**src/rtl/conv_seq_engine.sv**
```systemverilog
// conv_seq_engine: convolution layer evaluated one product per cycle on a single signed MAC.
// Latency: each output element takes CLEAR + K MAC cycles + EMIT, where K = channel*k_size*k_size.
//   With y_ready held high that is K+2 cycles per element, and done pulses one cycle after the final accept.
// Backpressure: while y_ready is low the engine waits in EMIT and holds y_data, y_depth and y_pos steady.
// Ports: clk, rst (async active-low); start launches a run and latches a, b, c and relu_en;
//   busy covers the whole run; y_valid/y_ready/y_data/y_depth/y_pos stream the results
//   in order depth, output row, output column; done is a one-cycle pulse at the end of a run.
module conv_seq_engine #(
  parameter int width     = 8,
  parameter int out_width = 8,
  parameter int acc_width = 24,
  parameter int col       = 3,
  parameter int row       = 3,
  parameter int channel   = 3,
  parameter int depth     = 2,
  parameter int k_size    = 2,
  parameter int stride    = 1,
  parameter int pad_size  = 1,
  localparam int col_size = (col - k_size + 2*pad_size) / stride + 1,
  localparam int row_size = (row - k_size + 2*pad_size) / stride + 1,
  localparam int dep_w    = (depth > 1) ? $clog2(depth) : 1,
  localparam int pos_w    = (col_size*row_size > 1) ? $clog2(col_size*row_size) : 1
) (
  input  logic                                      clk,
  input  logic                                      rst,
  input  logic                                      start,
  input  logic                                      relu_en,
  input  logic [col*row*channel*width-1:0]          a,
  input  logic [depth*channel*k_size*k_size*width-1:0] b,
  input  logic [depth*out_width-1:0]                c,
  output logic                                      busy,
  output logic                                      y_valid,
  input  logic                                      y_ready,
  output logic [out_width-1:0]                      y_data,
  output logic [dep_w-1:0]                          y_depth,
  output logic [pos_w-1:0]                          y_pos,
  output logic                                      done
);

  localparam int m_w    = (channel > 1) ? $clog2(channel) : 1;
  localparam int k_w    = (k_size > 1) ? $clog2(k_size) : 1;
  localparam int oc_w   = (col_size > 1) ? $clog2(col_size) : 1;
  localparam int or_w   = (row_size > 1) ? $clog2(row_size) : 1;
  localparam int a_bits = col*row*channel*width;
  localparam int b_bits = depth*channel*k_size*k_size*width;
  localparam int c_bits = depth*out_width;

  // Largest positive output value; its bitwise inverse is the most negative one.
  localparam logic signed [acc_width-1:0] sat_max = acc_width'((2 ** (out_width-1)) - 1);
  localparam logic signed [acc_width-1:0] sat_min = ~sat_max;

  typedef enum logic [2:0] {S_IDLE, S_CLEAR, S_ACC, S_EMIT, S_DONE} state_t;

  state_t                       state_q, state_d;
  logic [a_bits-1:0]            a_q;
  logic [b_bits-1:0]            b_q;
  logic [c_bits-1:0]            c_q;
  logic                         relu_q;
  logic [m_w-1:0]               m;
  logic [k_w-1:0]               n, o;
  logic [oc_w-1:0]              ocol;
  logic [or_w-1:0]              orow;
  logic [dep_w-1:0]             p;
  logic [pos_w-1:0]             pos;
  logic signed [acc_width-1:0]  acc;

  logic [31:0]                  ir_p, ic_p, a_idx, b_idx;
  logic                         in_bounds;
  logic signed [width-1:0]      a_op, b_op;
  logic signed [2*width-1:0]    prod;
  logic signed [out_width-1:0]  bias;
  logic                         mac_last, ocol_last, orow_last, p_last, run_last;

  assign mac_last  = (m == m_w'(channel-1)) && (n == k_w'(k_size-1)) && (o == k_w'(k_size-1));
  assign ocol_last = (ocol == oc_w'(col_size-1));
  assign orow_last = (orow == or_w'(row_size-1));
  assign p_last    = (p == dep_w'(depth-1));
  assign run_last  = ocol_last && orow_last && p_last;

  // Operand selection. Row/column coordinates are kept offset by pad_size so they
  // never go negative; anything landing in the padding ring reads as zero, which
  // avoids ever building a padded copy of the input tensor.
  always_comb begin
    ir_p      = 32'(orow) * 32'(stride) + 32'(n);
    ic_p      = 32'(ocol) * 32'(stride) + 32'(o);
    in_bounds = (ir_p >= 32'(pad_size)) && (ir_p < 32'(row + pad_size)) &&
                (ic_p >= 32'(pad_size)) && (ic_p < 32'(col + pad_size));
    a_idx     = 32'(m) * 32'(row*col) + (ir_p - 32'(pad_size)) * 32'(col) +
                (ic_p - 32'(pad_size));
    b_idx     = (32'(p) * 32'(channel) + 32'(m)) * 32'(k_size*k_size) +
                32'(n) * 32'(k_size) + 32'(o);
    a_op      = in_bounds ? width'(a_q >> (a_idx * 32'(width))) : '0;
    b_op      = width'(b_q >> (b_idx * 32'(width)));
    prod      = (2*width)'(a_op) * (2*width)'(b_op);
    bias      = out_width'(c_q >> (32'(p) * 32'(out_width)));
  end

  // ReLU acts on the full-precision sum (after bias), then the result is clamped.
  always_comb begin
    if (relu_q && acc[acc_width-1]) begin
      y_data = '0;
    end else if (acc > sat_max) begin
      y_data = {1'b0, {(out_width-1){1'b1}}};
    end else if (acc < sat_min) begin
      y_data = {1'b1, {(out_width-1){1'b0}}};
    end else begin
      y_data = acc[out_width-1:0];
    end
  end

  assign y_depth = p;
  assign y_pos   = pos;

  always_ff @(posedge clk or negedge rst) begin
    if (!rst) begin
      state_q <= S_IDLE;
    end else begin
      state_q <= state_d;
    end
  end

  always_comb begin
    state_d = state_q;
    busy    = 1'b0;
    y_valid = 1'b0;
    done    = 1'b0;
    case (state_q)
      S_IDLE: begin
        if (start) begin
          state_d = S_CLEAR;
        end
      end
      S_CLEAR: begin
        busy    = 1'b1;
        state_d = S_ACC;
      end
      S_ACC: begin
        busy = 1'b1;
        if (mac_last) begin
          state_d = S_EMIT;
        end
      end
      S_EMIT: begin
        busy    = 1'b1;
        y_valid = 1'b1;
        if (y_ready) begin
          state_d = run_last ? S_DONE : S_CLEAR;
        end
      end
      S_DONE: begin
        done    = 1'b1;
        state_d = S_IDLE;
      end
      default: state_d = S_IDLE;
    endcase
  end

  always_ff @(posedge clk or negedge rst) begin
    if (!rst) begin
      a_q    <= '0;
      b_q    <= '0;
      c_q    <= '0;
      relu_q <= 1'b0;
      m      <= '0;
      n      <= '0;
      o      <= '0;
      ocol   <= '0;
      orow   <= '0;
      p      <= '0;
      pos    <= '0;
      acc    <= '0;
    end else begin
      case (state_q)
        S_IDLE: begin
          if (start) begin
            a_q    <= a;
            b_q    <= b;
            c_q    <= c;
            relu_q <= relu_en;
            ocol   <= '0;
            orow   <= '0;
            p      <= '0;
            pos    <= '0;
          end
        end
        S_CLEAR: begin
          acc <= acc_width'(bias);
          m   <= '0;
          n   <= '0;
          o   <= '0;
        end
        S_ACC: begin
          acc <= acc + acc_width'(prod);
          // Kernel column innermost, then kernel row, then channel.
          if (o == k_w'(k_size-1)) begin
            o <= '0;
            if (n == k_w'(k_size-1)) begin
              n <= '0;
              if (m == m_w'(channel-1)) begin
                m <= '0;
              end else begin
                m <= m + 1'b1;
              end
            end else begin
              n <= n + 1'b1;
            end
          end else begin
            o <= o + 1'b1;
          end
        end
        S_EMIT: begin
          if (y_ready) begin
            if (ocol_last) begin
              ocol <= '0;
              if (orow_last) begin
                orow <= '0;
                pos  <= '0;
                p    <= p_last ? '0 : p + 1'b1;
              end else begin
                orow <= orow + 1'b1;
                pos  <= pos + 1'b1;
              end
            end else begin
              ocol <= ocol + 1'b1;
              pos  <= pos + 1'b1;
            end
          end
        end
        default: ;
      endcase
    end
  end

endmodule

```
**config.mk**
```make
export PLATFORM = ihp-sg13g2
export DESIGN_NAME = conv_seq_engine
export DESIGN_NICKNAME = d
export VERILOG_FILES = /design/src/rtl/conv_seq_engine.sv
export SDC_FILE = /design/constraint.sdc
export NUM_CORES = 1
export LEC_CHECK = 0
export ABC_AREA = 1
export BUFFER_PORTS_ARGS = -buffer_cell sg13g2_buf_2
export CAP_MARGIN = 20
export CORE_MARGIN = 17
export CORE_UTILIZATION = 25
export DETAILED_ROUTE_END_ITERATION = 16
export SETUP_SLACK_MARGIN = 0.3
export SYNTH_ARGS = -nofsm -noshare
export SYNTH_HDL_FRONTEND = slang
export SYNTH_SLANG_ARGS = --single-unit
```
**constraint.sdc**
```tcl
create_clock -name clk -period 10.3 [get_ports clk]
set_clock_uncertainty 0.15 [all_clocks]
set_input_delay 1.03 -clock clk [delete_from_list [all_inputs] [get_ports clk]]
set_output_delay 1.03 -clock clk [all_outputs]
set_load 0.05 [all_outputs]
```
# Word level (Yosys, flattened, before mapping)

Index checks and enable logic that the tools add are counted.

Register bits after elaboration: 465
Bits in latches: 0
RAM bits: 0
ROM bits: 0
Input port bits: 429
Output and inout bits: 16
Memories kept: 0

Add/sub/neg operators: 17
Multiply operators: 4
Divide/modulo/power cells: 0
Magnitude comparators: 6
Equal/unequal tests: 14
Shifts and indexed selects: 3
Multiplexer cells: 41
Bitwise logic cells: 0
Reductions and logical operators: 19

Operators by type and width:

| operator              | number |
|---|---|
| $shr A216 B32 Y8      | 1 |
| $shr A192 B11 Y8      | 1 |
| $pmux W24 S2          | 1 |
| $mux W8               | 4 |
| $add A24 B16 Y24      | 1 |
| $gt A24 B8 Y1 const B | 1 |
| $lt A24 B8 Y1 const B | 1 |
| $mux W2               | 9 |
| $mul A8 B8 Y16        | 1 |
| $mux W4               | 4 |
| $shr A16 B4 Y8        | 1 |
| $ne A2 B2 Y1 const B  | 7 |
| $mux W3               | 4 |
| $pmux W2 S2           | 3 |
| $pmux W3 S4           | 1 |
| $mux W1               | 11 |
| $add A8 B4 Y9         | 1 |
| $reduce_and A3 Y1     | 3 |
| $add A7 B1 Y8         | 1 |
| $add A7 B7 Y8         | 1 |
| $logic_and A1 B1 Y1   | 8 |
| $pmux W4 S2           | 1 |
| $sub A3 B1 Y4 const B | 2 |
| $add A6 B2 Y7         | 1 |
| 21 further kinds      | 35 |

# Longest topological paths before layout

Gate-level depths: netlist of the first run.

Depth after elaboration: 10
Depth in mapped cells: 65

# Worst setup path before layout of the first run

Ideal clock, no wire load.

Path kind: reg-to-reg
Start: reg n
End: reg acc[22]
Arrival time: 4.418 ns
Path slack: 5.608 ns
Cell stages (with the launch flop): 54
Buffers on the path: 8
Period minus slack after synthesis: 4.692 ns
Cell sequence: dfrbpq_1 buf_16 nand3_1 buf_4 nand3_1 buf_8 xor2_1 xnor2_1 nand2_2 a21oi_2 nand2_2 nand3_1 buf_8 nand2_2 buf_16 inv_8 buf_16 buf_16 (+18 left out) xnor2_1 o21ai_1 nand3_1 nand2_2 nand3_1 nand2_2 nand3_1 nand2_2 nand3_1 nand2_2 nand4_1 nand2_2 nand2_2 nand2_2 nand2_2 nand2_1 nand3_1 a21oi_1

Longest elaborated chain between the ends: 10
Elaborated cells between the ends (all ways): 18
Those cells by class: add/sub: 7; mul: 2; order compare: 2; shift: 2; mux: 2; reduce/logical: 3

RTL lines:

| what                     | RTL line | source |
|---|---|---|
| start: declaration       | 60       | `logic [k_w-1:0] n, o;` |
| start signal: assignment | 205      | `n <= n + 1'b1;` |
| $add A2 B1 Y3            | 84       | `ir_p = 32'(orow) * 32'(stride) + 32'(n);` |
| $sub A3 B1 Y4            | 88       | `a_idx = 32'(m) * 32'(row*col) + (ir_p - 32'(pad_size)) * 32'(col) +` |
| $mul A4 B3 Y7            | 88       |  |
| $add A7 B7 Y8            | 88       |  |
| $add A8 B4 Y9            | 88       |  |
| $shr A216 B32 Y8         | 92       | `a_op = in_bounds ? width'(a_q >> (a_idx * 32'(width))) : '0;` |
| $mux W8                  | 92       |  |
| $mul A8 B8 Y16 (*)       | 94       | `prod = (2*width)'(a_op) * (2*width)'(b_op);` |
| $add A24 B16 Y24 (*)     | 193      | `acc <= acc + acc_width'(prod);` |
| $pmux W24 S2 (*)         | 173      | `case (state_q)` |
| end signal: assignment   | 187      | `acc <= acc_width'(bias);` |
| end signal: assignment   | 193      |  |
| end: declaration         | 65       | `logic signed [acc_width-1:0] acc;` |

Mark *: on every way between the ends. The rest lies on a longest branch, timed or not.
A chain may end at the register's enable or synchronous reset.

# Final worst setup path of the first run

Ends and elaborated chain as after synthesis.

==> impl_results.rst, run 1 <==
.. list-table::
   :header-rows: 1

   * - Metric
     - Value
   * - Final ANT Viol Nets
     - 0
   * - Total of warnings raised by yosys
     - 1
   * - Required time of the critical path
     - about 10000 ps
   * - CTS clk-pin slew, worst paths
     - 30 ps
   * - Cells after synthesis
     - about 3100
   * - Grt total ovfl
     - 0
   * - Top-level I/O count
     - ~450
   * - Hold Vio Cnt, Final
     - 0
   * - Antenna violations before repair
     - 1
   * - Tot GR Track Use
     - 0.0693
   * - Die outline area
     - 232000 um^2
   * - Post-CTS Repair Setup Buffers
     - 0
   * - Arr. time, crit path
     - about 6400 ps
   * - Row count
     - about 120
   * - Status
     - finished with violations
   * - Time the worst path needs with I/O delays and setup
     - 6330 ps
   * - Top cell by count, worst path
     - sg13g2_nand3_1
   * - CP max-delay cell
     - sg13g2_buf_1
   * - Internal reg-to-reg setup slack
     - about 4000 ps
   * - FMAX
     - 158 MHz
   * - Well tap count
     - 0
   * - Startpoint types
     - flop
   * - Die Width
     - about 480 um
   * - Worst Path Max Fanout
     - 8
   * - #FFs+latches synth
     - about 470
   * - Synthesized area per cell
     - 15.9 um^2
   * - Maximum number of pins on one net before global-route repair
     - 17
   * - Per-cell via count in the routed design
     - around 6.2
   * - Leading post-synthesis cells by cell area
     - sg13g2_dfrbpq_1, sg13g2_mux2_1, sg13g2_a21oi_1
   * - Share of the yosys chip area belonging to registers
     - 0.454
   * - Skew-Pair Late Insertion Delay
     - roughly 340 ps
   * - Fraction of final layout cells sized beyond drive strength 1
     - 0.165
   * - Max-cap violations
     - 0
   * - Fraction of the cycle the final worst path needs
     - 0.614
   * - Cell types with the highest counts after synthesis
     - sg13g2_dfrbpq_1, sg13g2_mux2_1, sg13g2_a21oi_1, sg13g2_nor2_1, sg13g2_inv_1
   * - Category of the worst setup path capture point
     - flop
   * - Count of hold-fix buffers inserted at cts
     - 0
   * - Die H
     - ~480 um
   * - Gpl congestion
     - approximately 0.56
   * - Maximum count of clock buffers along a single path
     - 3
   * - CTS root buffer
     - sg13g2_buf_16
   * - Count of unique library cells instantiated by Yosys
     - 34
   * - Count of final max-slew check failures
     - 0
   * - Pins over their fanout limit
     - 1
   * - Most frequently used cell type in the post-synthesis netlist
     - sg13g2_dfrbpq_1
   * - Class of the tightest hold or removal check
     - flop to flop
   * - Area growth from synthesis to layout
     - 14.9%
   * - Post-synthesis net count
     - roughly 3600
   * - Routed via count
     - about 23000
   * - Core Region
     - around 200000 um^2
   * - Actual slew at the worst max-slew pin
     - 828 ps
   * - Synth area leader
     - sg13g2_dfrbpq_1
   * - Aggregate negative setup slack
     - 0 ps
   * - Wire length after detailed routing
     - 127000 um
   * - Synth top area share
     - 0.454
   * - Cells resized by post-CTS repair
     - 0
   * - Number of search-and-repair iterations in the first detailed-routing pass
     - 5
   * - Wire length of the first global-routing pass
     - 183000 um
   * - Final Setup Violations
     - 0
   * - TritonCTS buffer count
     - 76
   * - Antenna cell count
     - 0
   * - Post-layout nets
     - about 4200
   * - Crit path largest cell delay
     - ~310 ps
   * - Vias in the first global route
     - around 24000
   * - Detailed Place HPWL
     - 106000 um
   * - Worst slew margin relative to its limit
     - 0.670
   * - Number of sinks on the clock net
     - between 400 and 500
   * - Drt first-iter violations
     - between 1000 and 1500
   * - Unrepaired setup endpoints after global routing
     - false
   * - Total DRC errors in the routed layout
     - 0
   * - Avg WL per Cell
     - about 34 um
   * - H-tree lvl count
     - 4
   * - Post-synthesis instance area
     - around 50000 um^2
   * - Prevailing post-synth register cell
     - sg13g2_dfrbpq_1
   * - Clock tree from TritonCTS
     - built
   * - Violations in the final reports
     - fanout limit
   * - CP Class
     - flop to flop
   * - Starting Density
     - 0.253
   * - Count of filler cells inserted in the layout
     - 13100
   * - Count of port buffers added during placement
     - 444
[path summary, 6_finish.rpt]
| path | start | to | cells past startpoint |
|---|---|---|---|
| min in group asynchronous | rst | a_q[72] | 2 |
| max | n | acc[22] | 47 |
| max reg2reg | n | acc[22] | 47 |
| min reg2reg | a_q[208] | a_q[208] | 2 |
| min | a_q[208] | a_q[208] | 2 |
| max in group asynchronous | rst | c_q[1] | 9 |
[metrics by stage]
stage	setup slack [ps]	hold slack (ps)	instances	area, um^2	util
3_5_place_dp	4040	133	3677	53900	0.272
6_report	3970	139	3760	57600	0.291
2_1_floorplan	5610	116	3148	50100	-
4_1_cts	4010	140	3760	57600	0.291
3_3_place_gp	4170	129	3677	53900	0.272
5_1_grt	3300	155	3760	57600	0.291
[layout by cell type (no fill, tap or decap), types with 3 or more instances in the layout]
cell type,instances
sg13g2_a21oi_1,315
sg13g2_buf_1,293
sg13g2_xnor2_1,109
sg13g2_nor2b_1,49
sg13g2_nand2_2,51
sg13g2_a21o_1,14
sg13g2_nand3_1,259
sg13g2_xor2_1,62
sg13g2_nor4_1,8
sg13g2_a21oi_2,6
sg13g2_or2_1,4
sg13g2_nand2_1,205
sg13g2_o21ai_1,248
sg13g2_a22oi_1,22
sg13g2_buf_2,444
sg13g2_dfrbpq_1,465
sg13g2_nor3_1,15
sg13g2_nand2b_1,147
sg13g2_nand2b_2,11
sg13g2_and2_1,25
sg13g2_inv_2,9
sg13g2_nand4_1,12
sg13g2_inv_4,3
sg13g2_inv_1,268
sg13g2_nor2_1,275
sg13g2_mux2_1,329
sg13g2_nor2b_2,3
sg13g2_nand3b_1,13
sg13g2_nor2_2,10
sg13g2_buf_16,82
[logic make-up (layout without fill, tap and decap cells)]
family,after synthesis,in the layout,share of synthesized area
DFF,465,465,0.454
AOI/OAI and AO/OA,607,607,0.113
xor gates and xnor gates,171,171,0.0495
muxes,329,329,0.119
and+or+nand+nor,1087,1087,0.185
buffers and inverters,489,1101,0.0799
[critical path, delay by kind of cell, from the launching register on]
kind,cells,cell delay (ps)
muxes,1,220
DFF,1,240
AOI/OAI and AO/OA,4,580
and+or+nand+nor,30,3120
xor gates and xnor gates,3,500
buffers and inverters,9,1380
[sequential cells by signal, summed over array words and instances, names as in the netlist, 2 cells and up]
name,cells
acc,24
ocol,2
state_q,3
a_q,216
m,2
c_q,16
y_pos,4
orow,2
b_q,192
[final cells by class]
cell class / count / area, um^2 / area share
multi-input cells: 2194 / 23300 / 0.405
flip-flops and latches: 465 / 22800 / 0.396
repair buffers: 737 / 6150 / 0.107
clock buffers: 82 / 3720 / 0.0646
inverters: 281 / 1590 / 0.0276
clock inverters: 1 / 5.44 / 0.0000945
[layer usage]
layer	vias up	routed length, um	track usage
Metal5	-	45	0
Metal1	12000	-	-
Metal2	10700	66500	0.168
Metal3	522	55900	0.112
Metal4	6	4390	0.00184
Power of run 1 is not shown: default switching activity piles up to over one toggle a cycle in this logic, so the estimate is an artifact.
==> run 2: changes to the inputs <==
Clock period 10.3 ns to 5.7 ns, I/O delays scaled along.
==> run 2 against run 1 <==
  * Highest routed layer is now Metal4
  * Global-route usage up 0.13 points
  * Sequential share of layout area down 1.3 points
  * Worst hold slack about the same
  * Wire length up 3.3%
  * Cell count up 3.9%
  * The run still ends with fanout limit unresolved
  * Register-to-register slack worse by 3700 ps
  * Critical endpoint unchanged
  * Sequential cell count unchanged
  * Die area unchanged
  * Via count up 2.6%
==> impl_results.rst, run 2 (synthesis gave the netlist of run 1 again) <==
.. list-table::
   :header-rows: 1

   * - Metric
     - Value
   * - Die Width
     - 482 um (unchanged)
   * - CTS clk-pin slew, worst paths
     - 30 ps (about the same)
   * - Routed via count
     - 23900 (+2.6%)
   * - Final standard cell count with taps included and fillers excluded
     - 3908 (+3.9%)
   * - Biggest register
     - a_q
   * - Well tap count
     - 0 (unchanged)
   * - CP Class
     - flop to flop
   * - Wire length of the first global-routing pass
     - 186000 um (+1.6%)
   * - Number of search-and-repair iterations in the first detailed-routing pass
     - 5 (unchanged)
   * - Skew-Pair Late Insertion Delay
     - 340 ps (about the same)
   * - Wire length after detailed routing
     - 131000 um (+3.3%)
   * - Unrepaired setup endpoints after global routing
     - true
   * - Worst Path Max Fanout
     - 8 (unchanged)
   * - CP max-delay cell
     - sg13g2_dfrbpq_2
   * - Worst r2r src
     - n
   * - Register-to-Register Path Depth
     - 52 (+11%)
   * - Final ANT Viol Nets
     - 0 (unchanged)
   * - Top cell by count, worst path
     - sg13g2_nand2_2
   * - Category of the worst setup path capture point
     - flop
   * - Final Setup Violations
     - 0 (unchanged)
   * - Maximum count of clock buffers along a single path
     - 3 (unchanged)
   * - Actual slew at the worst max-slew pin
     - 429 ps (-398 ps)
   * - Fraction of the cycle the final worst path needs
     - 0.951 (+0.337)
   * - Clock tree from TritonCTS
     - built
   * - Row count
     - 117 (unchanged)
   * - TritonCTS buffer count
     - 76 (unchanged)
   * - Violations in the final reports
     - fanout limit
   * - Worst slew margin relative to its limit
     - 0.829 (+0.159)
   * - Max reg flops
     - 216 (unchanged)
   * - Vias in the first global route
     - 24500 (+1.4%)
   * - Class of the tightest hold or removal check
     - flop to flop
   * - Standard cell area after detailed placement
     - 54200 um^2 (+0.62%)
   * - Number of cells on the critical path
     - 52 (+11%)
   * - Starting Density
     - 0.253 (unchanged)
   * - Post-placement setup slack
     - -2.88 ps (-4050 ps)
   * - Avg WL per Cell
     - 33.5 um (-0.62%)
   * - Count of filler cells inserted in the layout
     - 13100 (-0.43%)
   * - Final WS setup
     - 278 ps (-3700 ps)
   * - Tot GR Track Use
     - 0.0707 (+0.00132)
   * - Grt total ovfl
     - 0 (unchanged)
   * - Total placed cells including tap cells
     - 3711 (+0.92%)
   * - Hold EP
     - a_q[94]
   * - Detailed Place HPWL
     - 108000 um (+1.8%)
   * - Status
     - finished with violations
   * - Count of port buffers added during placement
     - 444 (unchanged)
   * - Time the worst path needs with I/O delays and setup
     - 5420 ps (-903 ps)
   * - Pins over their fanout limit
     - 1 (unchanged)
   * - Count of final max-slew check failures
     - 0 (unchanged)
   * - CTS root buffer
     - sg13g2_buf_16
   * - Max-cap violations
     - 0 (unchanged)
   * - Hold path startpoint
     - a_q[94]
   * - Commonest cells after routing, fill and taps aside
     - sg13g2_buf_2, sg13g2_dfrbpq_1, sg13g2_buf_1
   * - FMAX
     - 184 MHz (+17%)
   * - Die outline area
     - 232000 um^2 (unchanged)
   * - Layout Cell Area excl Fill
     - 59500 um^2 (+3.4%)
   * - H-tree lvl count
     - 4 (unchanged)
   * - Antenna violations before repair
     - 0 (-1)
   * - Gpl congestion
     - 0.561 (+0.52%)
   * - Die H
     - 482 um (unchanged)
   * - Internal reg-to-reg setup slack
     - 280 ps (-3700 ps)
   * - Worst path bufs/invs
     - 6 (-3)
   * - Area growth from synthesis to layout
     - 18.7%
   * - Startpoint types
     - flop
   * - Drt first-iter violations
     - 1401 (+6.2%)
   * - Critical register-to-register path endpoint
     - acc[22]
   * - Required time of the critical path
     - 5760 ps (-4600 ps)
   * - Number of sinks on the clock net
     - 465 (unchanged)
   * - Fraction of final layout cells sized beyond drive strength 1
     - 0.195 (+0.0303)
   * - Maximum number of pins on one net before global-route repair
     - 17 (unchanged)
   * - Per-cell via count in the routed design
     - 6.11 (-1.3%)
   * - Antenna cell count
     - 0 (unchanged)
   * - Hold Vio Cnt, Final
     - 0 (unchanged)
   * - Core Region
     - 198000 um^2 (unchanged)
   * - Crit path largest cell delay
     - 230 ps (-80 ps)
   * - CP delay by family, top
     - simple AND/OR/NAND/NOR gates
   * - Arr. time, crit path
     - 5480 ps (-900 ps)
   * - Aggregate negative setup slack
     - 0 ps (unchanged)
   * - Leading registers by flop count
     - a_q x216, b_q x192, acc x24
   * - Worst hold stages
     - 2 (unchanged)
   * - Top-level I/O count
     - 445 (unchanged)
   * - Most common library cell in the layout ignoring fill and taps
     - sg13g2_buf_2
   * - Total DRC errors in the routed layout
     - 0 (unchanged)
   * - Post-layout nets
     - 4332 (+3.5%)
==> run 2: layer usage <==
metal	track usage	routed length, um	up-vias
Metal5	0	0	-
Metal4	0.00221	4730	0
Metal3	0.116	58000	498
Metal1	-	-	12300
Metal2	0.170	68300	11000
==> run 2: worst max path at each step <==
stage	startpoint	endpoint	slack (ps)
3_5_place_dp	n	acc[23]	-3
5_1_grt	orow[0]	acc[22]	-180
6_report	n	acc[22]	280
3_3_place_gp	n	acc[23]	110
4_1_cts	orow[0]	acc[22]	300
2_1_floorplan	n	acc[22]	1010
==> run 2: through the flow <==
stage          hold WS [ps]  utilization
2_1_floorplan           116            -
3_3_place_gp            129        0.274
3_5_place_dp            132        0.274
4_1_cts                 140        0.294
5_1_grt                 150        0.301
6_report                138        0.301
==> run 2: worst min-delay path, stage by stage (launching register included) <==
cell,delay [ps]
sg13g2_dfrbpq_1,160
sg13g2_inv_1,40
sg13g2_a21oi_1,50
==> run 2: timing repair <==
action / CTS / global route
setup buffers: 19 / 95
endpoints found under the setup margin: 6 / 10
hold endpoints to repair: 0 / 0
pin swaps: 11 / 94
resized for setup: 12 / 117
hold buffers: 0 / 0
==> run 2: area by class of cell <==
type,instances,area [um^2],share of cell area
Multi-Input combinational cell,2194,23500,0.396
Sequential cell,465,22800,0.383
Timing Repair Buffer,885,7840,0.132
Clock buffer,82,3720,0.0625
Inverter,281,1630,0.0273
Clock inverter,1,5.44,0.0000914
Power of run 2 is left out for the same reason.
